$ cat src/rtl/ro_puf_pkg.sv
// Shared types and helpers for the ring-oscillator PUF sequencer.
//   state_t  : sequencer phases
//   SEL_W    : width of an oscillator select
//   NUM_RO   : number of ring oscillators in the array
//   pair_sel : maps (offset, stride, bit index) to the two oscillator selects
package ro_puf_pkg;

  localparam int unsigned NUM_RO = 16;
  localparam int unsigned SEL_W  = $clog2(NUM_RO);

  typedef enum logic [2:0] {
    IDLE,
    CLEAR,
    RUN,
    SETTLE,
    CAPTURE,
    DONE
  } state_t;

  typedef struct packed {
    logic [SEL_W-1:0] sel1;
    logic [SEL_W-1:0] sel2;
  } sel_pair_t;

  // Oscillator pair for one response bit; all arithmetic wraps modulo NUM_RO.
  // A zero stride would compare an oscillator with itself, so it becomes 1.
  function automatic sel_pair_t pair_sel(input logic [SEL_W-1:0] offset,
                                         input logic [SEL_W-1:0] stride,
                                         input logic [SEL_W-1:0] idx);
    logic [SEL_W-1:0] s;
    sel_pair_t        p;
    s      = (stride == '0) ? SEL_W'(1) : stride;
    p.sel1 = offset + idx * s;
    p.sel2 = p.sel1 + s;
    return p;
  endfunction

endpackage

$ cat src/rtl/sync_2ff.sv
// Two-flop synchroniser for a single asynchronous bit.
//   clock   : destination clock
//   reset_n : asynchronous active-low reset, clears both flops
//   d       : asynchronous input
//   q       : synchronised output
module sync_2ff (
  input  logic clock,
  input  logic reset_n,
  input  logic d,
  output logic q
);

  logic meta;

  always_ff @(posedge clock or negedge reset_n) begin
    if (!reset_n) begin
      meta <= 1'b0;
      q    <= 1'b0;
    end else begin
      meta <= d;
      q    <= meta;
    end
  end

endmodule

$ cat src/rtl/ro_puf_sequencer.sv
// Sequencer for the 16-oscillator RO PUF datapath. For each response bit it
// selects an oscillator pair, clears the counters, runs the oscillators for a
// fixed window, waits for the counters to settle and captures the comparator.
//   clock, reset_n      : system clock, asynchronous active-low reset
//   start, abort        : request a response / return to IDLE
//   stride, offset      : challenge (pair spacing and first select)
//   puf_bit             : comparator output, asynchronous to clock
//   cnt1, cnt2          : pair counter values, used for tie detection
//   ro_select1/2        : mux selects
//   ro_enable, ro_reset : oscillator/counter enable and clear
//   busy, done          : status; done pulses once per completed response
//   response, tie_mask  : captured bits and per-bit tie flags
module ro_puf_sequencer
  import ro_puf_pkg::*;
#(
  parameter int unsigned N_BITS     = 16,
  parameter int unsigned CNT_W      = 12,
  parameter int unsigned RST_CYC    = 4,
  parameter int unsigned WINDOW     = 4095,
  parameter int unsigned SETTLE_CYC = 8
) (
  input  logic              clock,
  input  logic              reset_n,
  input  logic              start,
  input  logic              abort,
  input  logic [SEL_W-1:0]  stride,
  input  logic [SEL_W-1:0]  offset,
  input  logic              puf_bit,
  input  logic [CNT_W-1:0]  cnt1,
  input  logic [CNT_W-1:0]  cnt2,
  output logic [SEL_W-1:0]  ro_select1,
  output logic [SEL_W-1:0]  ro_select2,
  output logic              ro_enable,
  output logic              ro_reset,
  output logic              busy,
  output logic              done,
  output logic [N_BITS-1:0] response,
  output logic [N_BITS-1:0] tie_mask
);

  localparam int unsigned IDX_W = (N_BITS > 1) ? $clog2(N_BITS) : 1;
  localparam int unsigned T_MAX_A = (RST_CYC > WINDOW) ? RST_CYC : WINDOW;
  localparam int unsigned T_MAX   = (T_MAX_A > SETTLE_CYC) ? T_MAX_A : SETTLE_CYC;
  localparam int unsigned TMR_W   = $clog2(T_MAX + 1);

  state_t           state;
  logic [TMR_W-1:0] tmr;
  logic [IDX_W-1:0] idx;
  logic [SEL_W-1:0] off_q;
  logic [SEL_W-1:0] str_q;
  logic             puf_s;
  sel_pair_t        start_pair;
  sel_pair_t        next_pair;
  logic             last_bit;
  logic             tmr_last;

  sync_2ff u_sync_puf (
    .clock   (clock),
    .reset_n (reset_n),
    .d       (puf_bit),
    .q       (puf_s)
  );

  // Pair for bit 0 comes from the live challenge inputs (registered on the
  // same edge that latches them); later pairs come from the latched copy.
  always_comb begin
    start_pair = pair_sel(offset, stride, '0);
    next_pair  = pair_sel(off_q, str_q, SEL_W'(idx + IDX_W'(1)));
    last_bit   = (idx == IDX_W'(N_BITS - 1));
    tmr_last   = (tmr == TMR_W'(1));
  end

  always_ff @(posedge clock or negedge reset_n) begin
    if (!reset_n) begin
      state      <= IDLE;
      tmr        <= '0;
      idx        <= '0;
      off_q      <= '0;
      str_q      <= '0;
      ro_select1 <= '0;
      ro_select2 <= '0;
      ro_enable  <= 1'b0;
      ro_reset   <= 1'b0;
      busy       <= 1'b0;
      done       <= 1'b0;
      response   <= '0;
      tie_mask   <= '0;
    end else if (abort && (state != IDLE)) begin
      state      <= IDLE;
      ro_select1 <= '0;
      ro_select2 <= '0;
      ro_enable  <= 1'b0;
      ro_reset   <= 1'b0;
      busy       <= 1'b0;
      done       <= 1'b0;
    end else begin
      case (state)
        IDLE: begin
          done <= 1'b0;
          if (start && !abort) begin
            off_q      <= offset;
            str_q      <= stride;
            idx        <= '0;
            response   <= '0;
            tie_mask   <= '0;
            ro_select1 <= start_pair.sel1;
            ro_select2 <= start_pair.sel2;
            ro_reset   <= 1'b1;
            busy       <= 1'b1;
            tmr        <= TMR_W'(RST_CYC);
            state      <= CLEAR;
          end
        end

        CLEAR: begin
          if (tmr_last) begin
            ro_reset  <= 1'b0;
            ro_enable <= 1'b1;
            tmr       <= TMR_W'(WINDOW);
            state     <= RUN;
          end else begin
            tmr <= tmr - TMR_W'(1);
          end
        end

        RUN: begin
          if (tmr_last) begin
            ro_enable <= 1'b0;
            tmr       <= TMR_W'(SETTLE_CYC);
            state     <= SETTLE;
          end else begin
            tmr <= tmr - TMR_W'(1);
          end
        end

        SETTLE: begin
          if (tmr_last) begin
            state <= CAPTURE;
          end else begin
            tmr <= tmr - TMR_W'(1);
          end
        end

        CAPTURE: begin
          response[idx] <= puf_s;
          tie_mask[idx] <= (cnt1 == cnt2);
          if (last_bit) begin
            ro_select1 <= '0;
            ro_select2 <= '0;
            busy       <= 1'b0;
            done       <= 1'b1;
            state      <= DONE;
          end else begin
            idx        <= idx + IDX_W'(1);
            ro_select1 <= next_pair.sel1;
            ro_select2 <= next_pair.sel2;
            ro_reset   <= 1'b1;
            tmr        <= TMR_W'(RST_CYC);
            state      <= CLEAR;
          end
        end

        DONE: begin
          done  <= 1'b0;
          state <= IDLE;
        end

        default: begin
          state <= IDLE;
        end
      endcase
    end
  end

endmodule

$ cat config.mk
export PLATFORM = ihp-sg13g2
export DESIGN_NAME = ro_puf_sequencer
export DESIGN_NICKNAME = d
export VERILOG_FILES = /design/src/rtl/ro_puf_pkg.sv /design/src/rtl/sync_2ff.sv /design/src/rtl/ro_puf_sequencer.sv
export SDC_FILE = /design/constraint.sdc
export NUM_CORES = 1
export LEC_CHECK = 0
export ABC_AREA = 0
export BUFFER_PORTS_ARGS = -buffer_cell sg13g2_buf_2
export CORE_UTILIZATION = 55
export DETAILED_ROUTE_END_ITERATION = 7
export GPL_ROUTABILITY_DRIVEN = 0
export PLACE_DENSITY = 0.79
export SLEW_MARGIN = 30
export SYNTH_ARGS = -nofsm -noshare
export SYNTH_HDL_FRONTEND = slang
export SYNTH_SLANG_ARGS = --single-unit
export TNS_END_PERCENT = 1
$ cat constraint.sdc
create_clock -name clock -period 4.8 [get_ports clock]
set_input_delay 0.96 -clock clock [delete_from_list [all_inputs] [get_ports clock]]
set_output_delay 0.96 -clock clock [all_outputs]
set_load 0.01 [all_outputs]
==> metrics.txt, run 1 <==
initial antenna violation count=0; worst rel slew slack=a little under nine tenths; clock latency on the worst-skew pair=between 0.3 and 0.4 ns; Yosys cell types=35; Leak=between 300 and 400 nW; Metal2 WL=about 9000 µm; min-delay worst type=reg2reg; NumNets Final=690; max-slew violations=0; WL/cell=approximately 24 µm; Synth Flop Type=dfrbpq_1; Vias per Instance=approximately 6.2; RR Endpoint=ro_select2[3]; Clock Tree Buf Depth=2; RSZ-0062 raised after global routing=no; final setup violation count=0; minimum clock period=~1.9 ns; Slew @ Worst Pin=about 0.35 ns; Net Sw Frac=21.4%; max-fanout violation count=1; synth warn=1; sequential element share of the synthesized area=around 43%; R2R Setup Slk=approximately 2.9 ns; max cap viols=0; Tot GR Track Use=around 8.8%; # DRC=0; CP startpoint=abort; Setup TNS=0 ns; status=finished, violations left; # resized after CTS=0; Syn Area/Cell=roughly 15 µm²; CTS Hold Bufs=0; internal power=between 0.001 and 0.0015 W; Detailed Route Iter0 Violations=roughly 260; failing checks=max-fanout violations; Rows=32; Reg area=between 3000 and 4000 µm²; combinational share of power=between 10% and 20%; DP HPWL=about 13,000 µm; clock network power share=around a quarter; WL Metal4=about 390 µm; total gr overflow=0; die height=158 µm; CTS tree=built; starting density of the core=between 50% and 60%; Clock transition at path regs=approximately 0.03 ns; Port Buffer Count=80; Net Sw Power=between 0.0003 and 0.0004 W; RR Startpoint=idx[1]; router iterations before antenna repair=4; mapped cell area=about 8300 µm²; CTS H-tree lvls=4; area grow syn2layout=11.8%; Post-Route Skew=a little under 0.006 ns; Core ar.=14,800 µm²; number of global-route vias before repair=around 4,100; WL Metal3=6430 µm; num tapcells=0; Num CTS Buffers=17; crit-path max FO=8; fillers=just under 800; total power=approximately 0.0016 W; Hold Slack=a little under 0.2 ns; first-pass GRT wire length=25,600 µm; multi-input logic area=roughly 4100 µm²; critical path launch point type=input port; slack of the critical path=a little under 3 ns; root buf cell=buf_4; crit path DAT=approximately 2.1 ns; Detail Route Antenna Nets=0; Setup Buffers After CTS=0; Max Freq=about 520 MHz; Via Count=~4,000; pre-CTS setup slack=~2.6 ns; r2r worst-path depth=10; # IOs=between 80 and 90; largest net degree at the start of global routing=17; crit path to=response[10]; area of the die=approximately 25,000 µm²; Final Hold Fails=0; share of cells above drive strength 1=roughly 16%; WP data required=4.99 ns; Die X=~160 µm; Reg power frac=56.5%; fin crit share=approximately two fifths; Setup CP Type=in2reg; syn_nets=just under 600; Crit. End Element=flip-flop; Post-Route WL=between 15,000 and 20,000 µm; Worst IR Drop VDD=between 3 and 4 mV; post-synthesis register bit count=73; TritonCTS Sinks=73; PwrDens=roughly 170 nW/µm²; ANT cells=0; Syn Inst Count=551
==> through the flow <==
step,util (%),cells,cell area [µm²]
3_5_place_dp,59.9,634,8870
3_3_place_gp,59.9,634,8870
6_report,62.8,658,9300
4_1_cts,62.8,658,9300
5_1_grt,62.8,658,9300
2_1_floorplan,-,551,8320
==> Yosys cell counts (all sizes together), types with 11 or more instances <==
cell     n  area (µm²)
o21ai   84         762
nand2   81         588
dfrbpq  73        3580
buf     37         463
nor2    35         261
a21oi   32         290
inv     27         161
xnor2   25         363
a21o    23         292
nor3    18         171
xor2    16         232
a22oi   15         163
mux2    13         236
nor2b   12         109
nand2b  11        99.8
nand3   11        99.8
==> metal layers <==
layer	part of all wire [%]	vias up	global-route usage (%)
Metal5	0.32	-	0
Metal3	40	82	13.0
Metal1	-	2145	-
Metal4	2.5	2	0
Metal2	57	1866	23.5
==> cell type report <==
| class | count | area share, % |
|---|---|---|
| Clock buffer | 17 | 4.21 |
| Inverter | 27 | 1.74 |
| Timing Repair Buffer | 120 | 10.9 |
| Sequential cell | 73 | 38.4 |
| Multi-Input combinational cell | 414 | 44.3 |
| Clock inverter | 7 | 0.410 |
==> power by group through the flow <==
stage	logic, W	registers, W	clock network, W
CTS	0.000278	0.000907	0.000427
global route	0.000307	0.000912	0.000451
finish	0.000277	0.000907	0.000421
global placement	0.000267	0.000914	0
floorplan	0.000214	0.000909	0
detailed placement	0.000275	0.000916	0
==> how the worst min path moves through the flow <==
| stage | from | endpoint | slack [ns] | cells after the start |
|---|---|---|---|---|
| 2_1_floorplan | u_sync_puf.meta | u_sync_puf.q | 0.18 | 0 |
| 3_3_place_gp | u_sync_puf.meta | u_sync_puf.q | 0.18 | 0 |
| 3_5_place_dp | u_sync_puf.meta | u_sync_puf.q | 0.19 | 0 |
| 4_1_cts | u_sync_puf.meta | u_sync_puf.q | 0.20 | 0 |
| 5_1_grt | u_sync_puf.meta | u_sync_puf.q | 0.20 | 0 |
| 6_report | u_sync_puf.meta | u_sync_puf.q | 0.20 | 0 |
==> flip-flops by register name, indices dropped and copies added (netlist names), 3 cells and up <==
| signal | count |
|---|---|
| ro_select1 | 4 |
| tmr | 12 |
| off_q | 4 |
| response | 16 |
| ro_select2 | 4 |
| str_q | 4 |
| tie_mask | 16 |
| state | 3 |
| idx | 4 |
==> critical path: stages <==
cell and delay [ns]:
buf_2 0.10, inv_1 0.13, nand2b_1 0.16, nor2_1 0.18, nand2_1 0.22, buf_1 0.21, o21ai_1 0.15
==> logic make-up after synthesis <==
logic type / Yosys count / synth area share (%)
DFF: 73 / 43.0
AOI/OAI and AO/OA: 157 / 18.6
muxes: 14 / 3.29
and+or+nand+nor: 202 / 20.4
xor gates and xnor gates: 41 / 7.15
buffers and inverters: 64 / 7.50
==> layout by cell type (no fill, tap or decap), types with 5 or more instances in the layout <==
master / count
and2_1: 10
o21ai_1: 84
nor2b_1: 12
nand2_1: 81
buf_8: 16
xor2_1: 16
a22oi_1: 15
buf_1: 40
nand3_1: 11
buf_2: 80
or2_1: 9
dfrbpq_1: 73
nor4_1: 5
mux2_1: 13
nor2_1: 33
nor3_1: 17
inv_1: 32
a21o_1: 23
a21oi_1: 32
nand2b_1: 11
xnor2_1: 25
Note: power is estimated with default switching activity, not from simulation.
==> run 2: changes to the inputs <==
Clock period 4.8 ns to 1.84 ns, I/O delays scaled along.
==> run 2 against run 1 <==
The run still ends with max-fanout violations unresolved; utilization is 1.3 points higher; flip-flop and latch count did not move; non-clock buffer count grew 22; count of clock-buffer cells in the layout unchanged; sequential share of layout area is 0.76 points lower; final area is 2.1% higher; first-iteration DRC count up 21%; global-route usage grew 0.76 points; die area unchanged; combinational power grew to 2.7 times the previous value; cell count grew 3.3%; total power rose to 2.6 times the previous value.
==> metrics.txt, run 2 (same netlist as run 1, synthesis figures left out) <==
status=finished, violations left (unchanged); failing checks=max-fanout violations (unchanged); Clock transition at path regs=0.03 ns (about the same); max-fanout violation count=1 (unchanged); fillers=758 (was 776); ANT cells=0 (unchanged); num tapcells=0 (unchanged); first-pass GRT wire length=27,400 µm (was 25,600 µm); area of the die=25,000 µm² (unchanged); NumNets Final=712 (was 690); WP data required=2.06 ns (was 4.99 ns); Core ar.=14,800 µm² (unchanged); Hold Slack=0.118 ns (was 0.195 ns); TritonCTS Sinks=73 (unchanged); Largest stage delay, worst path=0.28 ns (was 0.22 ns); Post-Route WL=17,000 µm (was 15,900 µm); CP cell instances=xnor2_1 > xnor2_1 > nor4_2 > nor2_1 > xnor2_1 > buf_2 > mux4_1 > nand4_1 > xnor2_1 > a21o_1 (was buf_2 > inv_1 > nand2b_1 > nor2_1 > nand2_1 > buf_1 > o21ai_1); largest net degree at the start of global routing=17 (unchanged); total gr overflow=0 (unchanged); Die X=158 µm (unchanged); # DRC=0 (unchanged); total power=0.00423 W (was 0.00161 W); commonest non-fill, non-tap cell in the layout=buf_2 (was o21ai_1); die height=158 µm (unchanged); Metal2 WL=9320 µm (was 9000 µm); minimum clock period=about 1.7 ns; initial antenna violation count=0 (unchanged); Detail Route Antenna Nets=0 (unchanged); Worst IR Drop VDD=11.0 mV (was 3.99 mV); clock latency on the worst-skew pair=0.33 ns (about the same); CTS tree=built (unchanged); worst rel slew slack=86.3% (was 86.1%); Post-Route Skew=0.00821 ns (was 0.00591 ns); Clock Tree Buf Depth=2 (unchanged); Detailed Route Iter0 Violations=312 (was 258); share of cells above drive strength 1=16.9% (was 15.8%); # IOs=81 (unchanged); Max Freq=580 MHz; critical path launch point type=flip-flop (was input port); min-delay worst type=in2reg (was reg2reg); max-slew violations=0 (unchanged); WL Metal4=729 µm (was 394 µm); max cap viols=0 (unchanged); router iterations before antenna repair=5 (was 4); CTS H-tree lvls=4 (unchanged); crit path DAT=1.94 ns (was 2.10 ns); Setup CP Type=reg2reg (was in2reg); Slew @ Worst Pin=0.343 ns (was 0.348 ns); root buf cell=buf_4 (unchanged); top sig layer=Metal5 (unchanged); Final Hold Fails=0 (unchanged); slack of the critical path=0.117 ns (was 2.89 ns); fin crit share=approximately 94%; WL Metal3=6880 µm (was 6430 µm); finished layout cell area=9500 µm² (was 9300 µm²); biggest regs=response (16), tie_mask (16), tmr (12) (unchanged); Rows=32 (unchanged); Tot GR Track Use=9.59% (was 8.83%); Crit. End Element=flip-flop (unchanged); Num CTS Buffers=17 (unchanged); Post-DP Area=9030 µm² (was 8870 µm²); CTS Hold Bufs=0 (unchanged); Vias per Instance=6.33 (was 6.22); CP most frequent cell=xnor2_1; Port Buffer Count=80 (unchanged); pre-CTS setup slack=0.0431 ns (was 2.58 ns); crit-path max FO=7 (was 8); PwrDens=446 nW/µm² (was 173 nW/µm²); number of global-route vias before repair=4,267 (was 4,127); area grow syn2layout=14.1% (was 11.8%); starting density of the core=56.2% (unchanged); Leak=386 nW (was 398 nW); DP HPWL=13,300 µm (was 12,500 µm); WL/cell=24.9 µm (was 24.1 µm); most frequent cells in the layout=buf_2 (87), o21ai_1 (84), nand2_1 (81), dfrbpq_1 (72), buf_1 (53) (was o21ai_1 (84), nand2_1 (81), buf_2 (80), dfrbpq_1 (73), buf_1 (40)); final setup violation count=0 (unchanged); CP max-delay cell=dfrbpq_1 (was nand2_1); Via Count=4,304 (was 4,095)
[run 2: repair_timing]
| item | in CTS | in global routing |
|---|---|---|
| setup endpoints to repair | 0 | 2 |
| resized for setup | 0 | 4 |
| setup buffers | 0 | 3 |
| endpoints found under the hold margin | 0 | 0 |
[run 2: path summary, 6_finish.rpt]
path                                 startpoint  cells past startpoint  slack [ns]         endpoint
worst max-delay path                   off_q[1]                     10        0.12    ro_select2[3]
worst min register to register  u_sync_puf.meta                      0        0.20     u_sync_puf.q
worst max register to register         off_q[1]                     10        0.12    ro_select2[3]
worst min-delay path                    puf_bit                      1        0.12  u_sync_puf.meta
max in group asynchronous               reset_n                      3        1.04     response[12]
min in group asynchronous               reset_n                      1        0.27         off_q[1]
[run 2: cell type report]
type	count	area [µm²]	area share [%]
multi-input combinational	414	4120	43.4
sequential	73	3580	37.7
timing repair buffer	142	1200	12.7
clock buffer	17	392	4.13
inverter	27	161	1.70
clock inverter	7	38.1	0.401
[run 2: metrics by stage]
| step | utilization (%) | cells | TNS, ns |
|---|---|---|---|
| after detailed placement | 61.0 | 653 | 0 |
| after global placement | 61.0 | 653 | 0 |
| after floorplan | - | 551 | 0 |
| final | 64.1 | 680 | 0 |
| after global routing | 64.1 | 680 | -0.0144 |
| after CTS | 63.9 | 677 | 0 |
[run 2: critical path, delay by kind of cell (launching register included)]
kind | cells | cell delay (ns)
AOI/OAI and AO/OA | 1 | 0.12
buffers and inverters | 1 | 0.10
muxes | 1 | 0.20
DFF | 1 | 0.28
xor gates and xnor gates | 4 | 0.54
and+or+nand+nor | 3 | 0.35
[run 2: report_power, final]
part | switching (W) | internal, W
registers | 0.0000833 | 0.00229
clock network | 0.000444 | 0.000666
logic | 0.000394 | 0.000352
[run 2: per-layer routing]
layer	up-vias	track usage [%]
Metal5	-	0
Metal4	3	0.129
Metal3	160	13.9
Metal2	1965	25.6
Metal1	2176	-
==> run 3: changes to the inputs <==
Settings changed: ABC_AREA 0 to 1, CELL_PAD_IN_SITES_DETAIL_PLACEMENT set to 1, CELL_PAD_IN_SITES_GLOBAL_PLACEMENT set to 1, CORE_UTILIZATION 55 to 44, PLACE_DENSITY 0.79 to unset, PLACE_DENSITY_LB_ADDON set to 0.1, SLEW_MARGIN 30 to 20.
==> run 3 against run 2 <==
The run still ends with max-fanout violations unresolved; non-clock buffer count up 5; combinational power increased to 3.5 times the previous value; via count is 0.84% lower; clock power about the same; routed wire length is 8.9% higher; utilization fell by 11 points; total power up 55%; cell count is 9.0% higher; synthesized cell count up 6.5%; clock skew shrank 0.0025 ns; final area is 0.61% lower; critical endpoint unchanged; highest routed layer is now Metal4.
==> metrics.txt, run 3 <==
status=finished, violations left (unchanged); failing checks=max-fanout violations (unchanged); syn_nets=624 (was 588); die height=169 µm (was 158 µm); Max Freq=568 MHz (was 580 MHz); post-synthesis register bit count=73 (unchanged); Non-Filler Instances=741 (was 680); Rows=35 (was 32); CTS H-tree lvls=4 (unchanged); biggest regs=response (16), tie_mask (16), tmr (12) (unchanged); Leak=482 nW (was 386 nW); # DRC=0 (unchanged); clock latency on the worst-skew pair=0.34 ns (was 0.33 ns); Yosys top cell area share=45.0% (was 43.0%); Syn Area/Cell=13.5 µm² (was 15.1 µm²); Setup TNS=0 ns (unchanged); NumNets Final=773 (was 712); share of cells above drive strength 1=19.2% (was 16.9%); Port Buffer Count=80 (unchanged); count leader, synth=inv_1 (was o21ai_1); router iterations before antenna repair=4 (was 5); Detail Route Antenna Nets=0 (unchanged); Synth Flop Type=dfrbpq_1 (unchanged); ANT cells=0 (unchanged); minimum clock period=1.76 ns (was 1.72 ns); commonest non-fill, non-tap cell in the layout=inv_1 (was buf_2); finished layout cell area=9440 µm² (was 9500 µm²); max-slew violations=0 (unchanged); Inst Count DP=694 (was 653); final setup violation count=0 (unchanged); area leader, netlist=dfrbpq_1 (unchanged); Num CTS Buffers=17 (unchanged); crit-path max FO=5 (was 7); Tot GR Track Use=8.75% (was 9.59%); Detailed Route Iter0 Violations=189 (was 312); max cap viols=0 (unchanged); Post-Route Skew=0.00575 ns (was 0.00821 ns); Die X=169 µm (was 158 µm); total gr overflow=0 (unchanged); area of the die=28,700 µm² (was 25,000 µm²); sequential element share of the synthesized area=45.0% (was 43.0%); Syn Inst Count=587 (was 551); Crit. End Element=flip-flop (unchanged); Synth top cells by count=inv_1 (106), nand2_1 (80), dfrbpq_1 (73) (was o21ai_1 (84), nand2_1 (81), dfrbpq_1 (73)); worst rel slew slack=91.0% (was 86.3%); CTS tree=built (unchanged); first-pass GRT wire length=28,900 µm (was 27,400 µm); max-fanout violation count=1 (unchanged); Final Hold Fails=0 (unchanged); most frequent cells in the layout=inv_1 (112), buf_2 (85), nand2_1 (72), dfrbpq_1 (69), nor2_1 (65) (was buf_2 (87), o21ai_1 (84), nand2_1 (81), dfrbpq_1 (72), buf_1 (53)); DP HPWL=14,800 µm (was 13,300 µm); CP max-delay cell=dfrbpq_2 (was dfrbpq_1); CP most frequent cell=nand2_2 (was xnor2_1); Post-DP Area=8790 µm² (was 9030 µm²); area grow syn2layout=18.8% (was 14.1%); root buf cell=buf_4 (unchanged); CTS Hold Bufs=0 (unchanged); Core ar.=17,700 µm² (was 14,800 µm²); Vias per Instance=5.76 (was 6.33); number of global-route vias before repair=4,477 (was 4,267); Clock transition at path regs=0.03 ns (about the same); Area contributors post-synth=dfrbpq_1 (45%), nand2_1 (7.3%), inv_1 (7.3%), o21ai_1 (6.9%), nor2_1 (6.1%) (was dfrbpq_1 (43%), o21ai_1 (9.2%), nand2_1 (7.1%), xnor2_1 (4.4%), a21o_1 (3.5%)); Post-Route WL=18,500 µm (was 17,000 µm); RSZ-0062 raised after global routing=yes; starting density of the core=44.8% (was 56.2%); initial antenna violation count=0 (unchanged); Largest stage delay, worst path=0.21 ns (was 0.28 ns); num tapcells=0 (unchanged); crit path DAT=1.98 ns (was 1.94 ns); PwrDens=696 nW/µm² (was 446 nW/µm²); fin crit share=95.7% (was 93.7%); critical path launch point type=flip-flop (unchanged); min-delay worst type=in2reg (unchanged); synth warn=1 (unchanged); TritonCTS Sinks=73 (unchanged); mapped cell area=7940 µm² (was 8320 µm²); WP data required=2.06 ns (about the same); Setup CP Type=reg2reg (unchanged); CP cell instances=buf_1 > nand4_1 > buf_2 > buf_1 > nand3_1 > nand3_1 > nand2_1 > nand2_2 > nand2_2 > nand2_2 > a21oi_2 > xnor2_1 > nand2_1 > nand2_2 > nand2_2 > nand2_2 > nand2_2 > a21oi_2 (was xnor2_1 > xnor2_1 > nor4_2 > nor2_1 > xnor2_1 > buf_2 > mux4_1 > nand4_1 > xnor2_1 > a21o_1); Via Count=4,268 (was 4,304); Worst IR Drop VDD=7.38 mV (was 11.0 mV); Clock Tree Buf Depth=2 (unchanged); # IOs=81 (unchanged); Yosys cell types=32 (was 35); largest net degree at the start of global routing=17 (unchanged); Slew @ Worst Pin=0.226 ns (was 0.343 ns); WL/cell=24.9 µm (about the same)
-- run 3: changes by cell type after synthesis, sizes merged, moves of 11 or more --
| cell | before | now |
|---|---|---|
| nor2 | 35 | 69 |
| a21o | 23 | 3 |
| nand3 | 11 | 44 |
| o21ai | 84 | 60 |
| mux2 | 13 | 2 |
| nand2 | 81 | 94 |
| nor3 | 18 | 6 |
| nand4 | 1 | 12 |
| inv | 27 | 110 |
| buf | 37 | 17 |
-- run 3: layer usage --
layer | GRT usage (%) | up-vias | routed length [µm]
Metal5 | 0 | - | 0
Metal3 | 13.6 | 50 | 7950
Metal1 | - | 2252 | -
Metal4 | 0 | 0 | 315
Metal2 | 22.4 | 1966 | 10200
-- run 3: cells by family (layout without fill, tap and decap cells) --
| logic type | Yosys count | in the layout | share of synthesized area (%) |
|---|---|---|---|
| AOI/OAI and AO/OA | 118 | 118 | 14.3 |
| DFF | 73 | 73 | 45.0 |
| buffers and inverters | 127 | 281 | 10.2 |
| and+or+nand+nor | 239 | 239 | 24.9 |
| muxes | 2 | 2 | 0.457 |
| xor gates and xnor gates | 28 | 28 | 5.12 |
-- run 3: worst max-delay path: cells and delay by family, from the launching register on --
kind            cells  cell delay, ns
simple gates       12            0.81
xor+xnor            1            0.15
flops               1            0.21
buf+inv             3            0.28
compound gates      2            0.18
-- run 3: final timing paths --
kind | start | end | slack, ns | cells after the start
min | puf_bit | u_sync_puf.meta | 0.12 | 1
max | str_q[1] | ro_select2[3] | 0.08 | 18
max reg2reg | str_q[1] | ro_select2[3] | 0.08 | 18
min in group asynchronous | reset_n | ro_select1[3] | 0.27 | 1
max in group asynchronous | reset_n | state[2] | 1.02 | 3
min reg2reg | u_sync_puf.meta | u_sync_puf.q | 0.19 | 0
-- run 3: power breakdown --
part,switching (W),internal (W),total (W)
registers,0.000153,0.00266,0.00281
logic,0.00166,0.000967,0.00263
clock network,0.000463,0.000667,0.00113
-- run 3: timing repair --
item                                    4_1_cts  5_1_grt
pin swaps                                     0       18
endpoints found under the setup margin        1        3
gates resized for setup                       1       14
setup buffers                                 0       24
-- run 3: stage by stage --
step | util (%) | total power (W) | setup WS, ns | hold slack, ns
floorplan | - | 0.00456 | 0.158 | 0.184
global placement | 49.6 | 0.00509 | 0.115 | 0.189
detailed placement | 49.6 | 0.00521 | -0.0129 | 0.187
CTS | 52.1 | 0.00636 | 0.0301 | 0.102
global route | 53.3 | 0.00701 | -0.0952 | 0.0854
finish | 53.3 | 0.00657 | 0.0797 | 0.121
-- run 3: layout make-up --
class / count / area (µm²)
Clock inverter: 7 / 38.1
Sequential cell: 73 / 3580
Timing Repair Buffer: 147 / 1220
Clock buffer: 17 / 392
Inverter: 110 / 611
Multi-Input combinational cell: 387 / 3590
Fill cell: 1303 / 8280
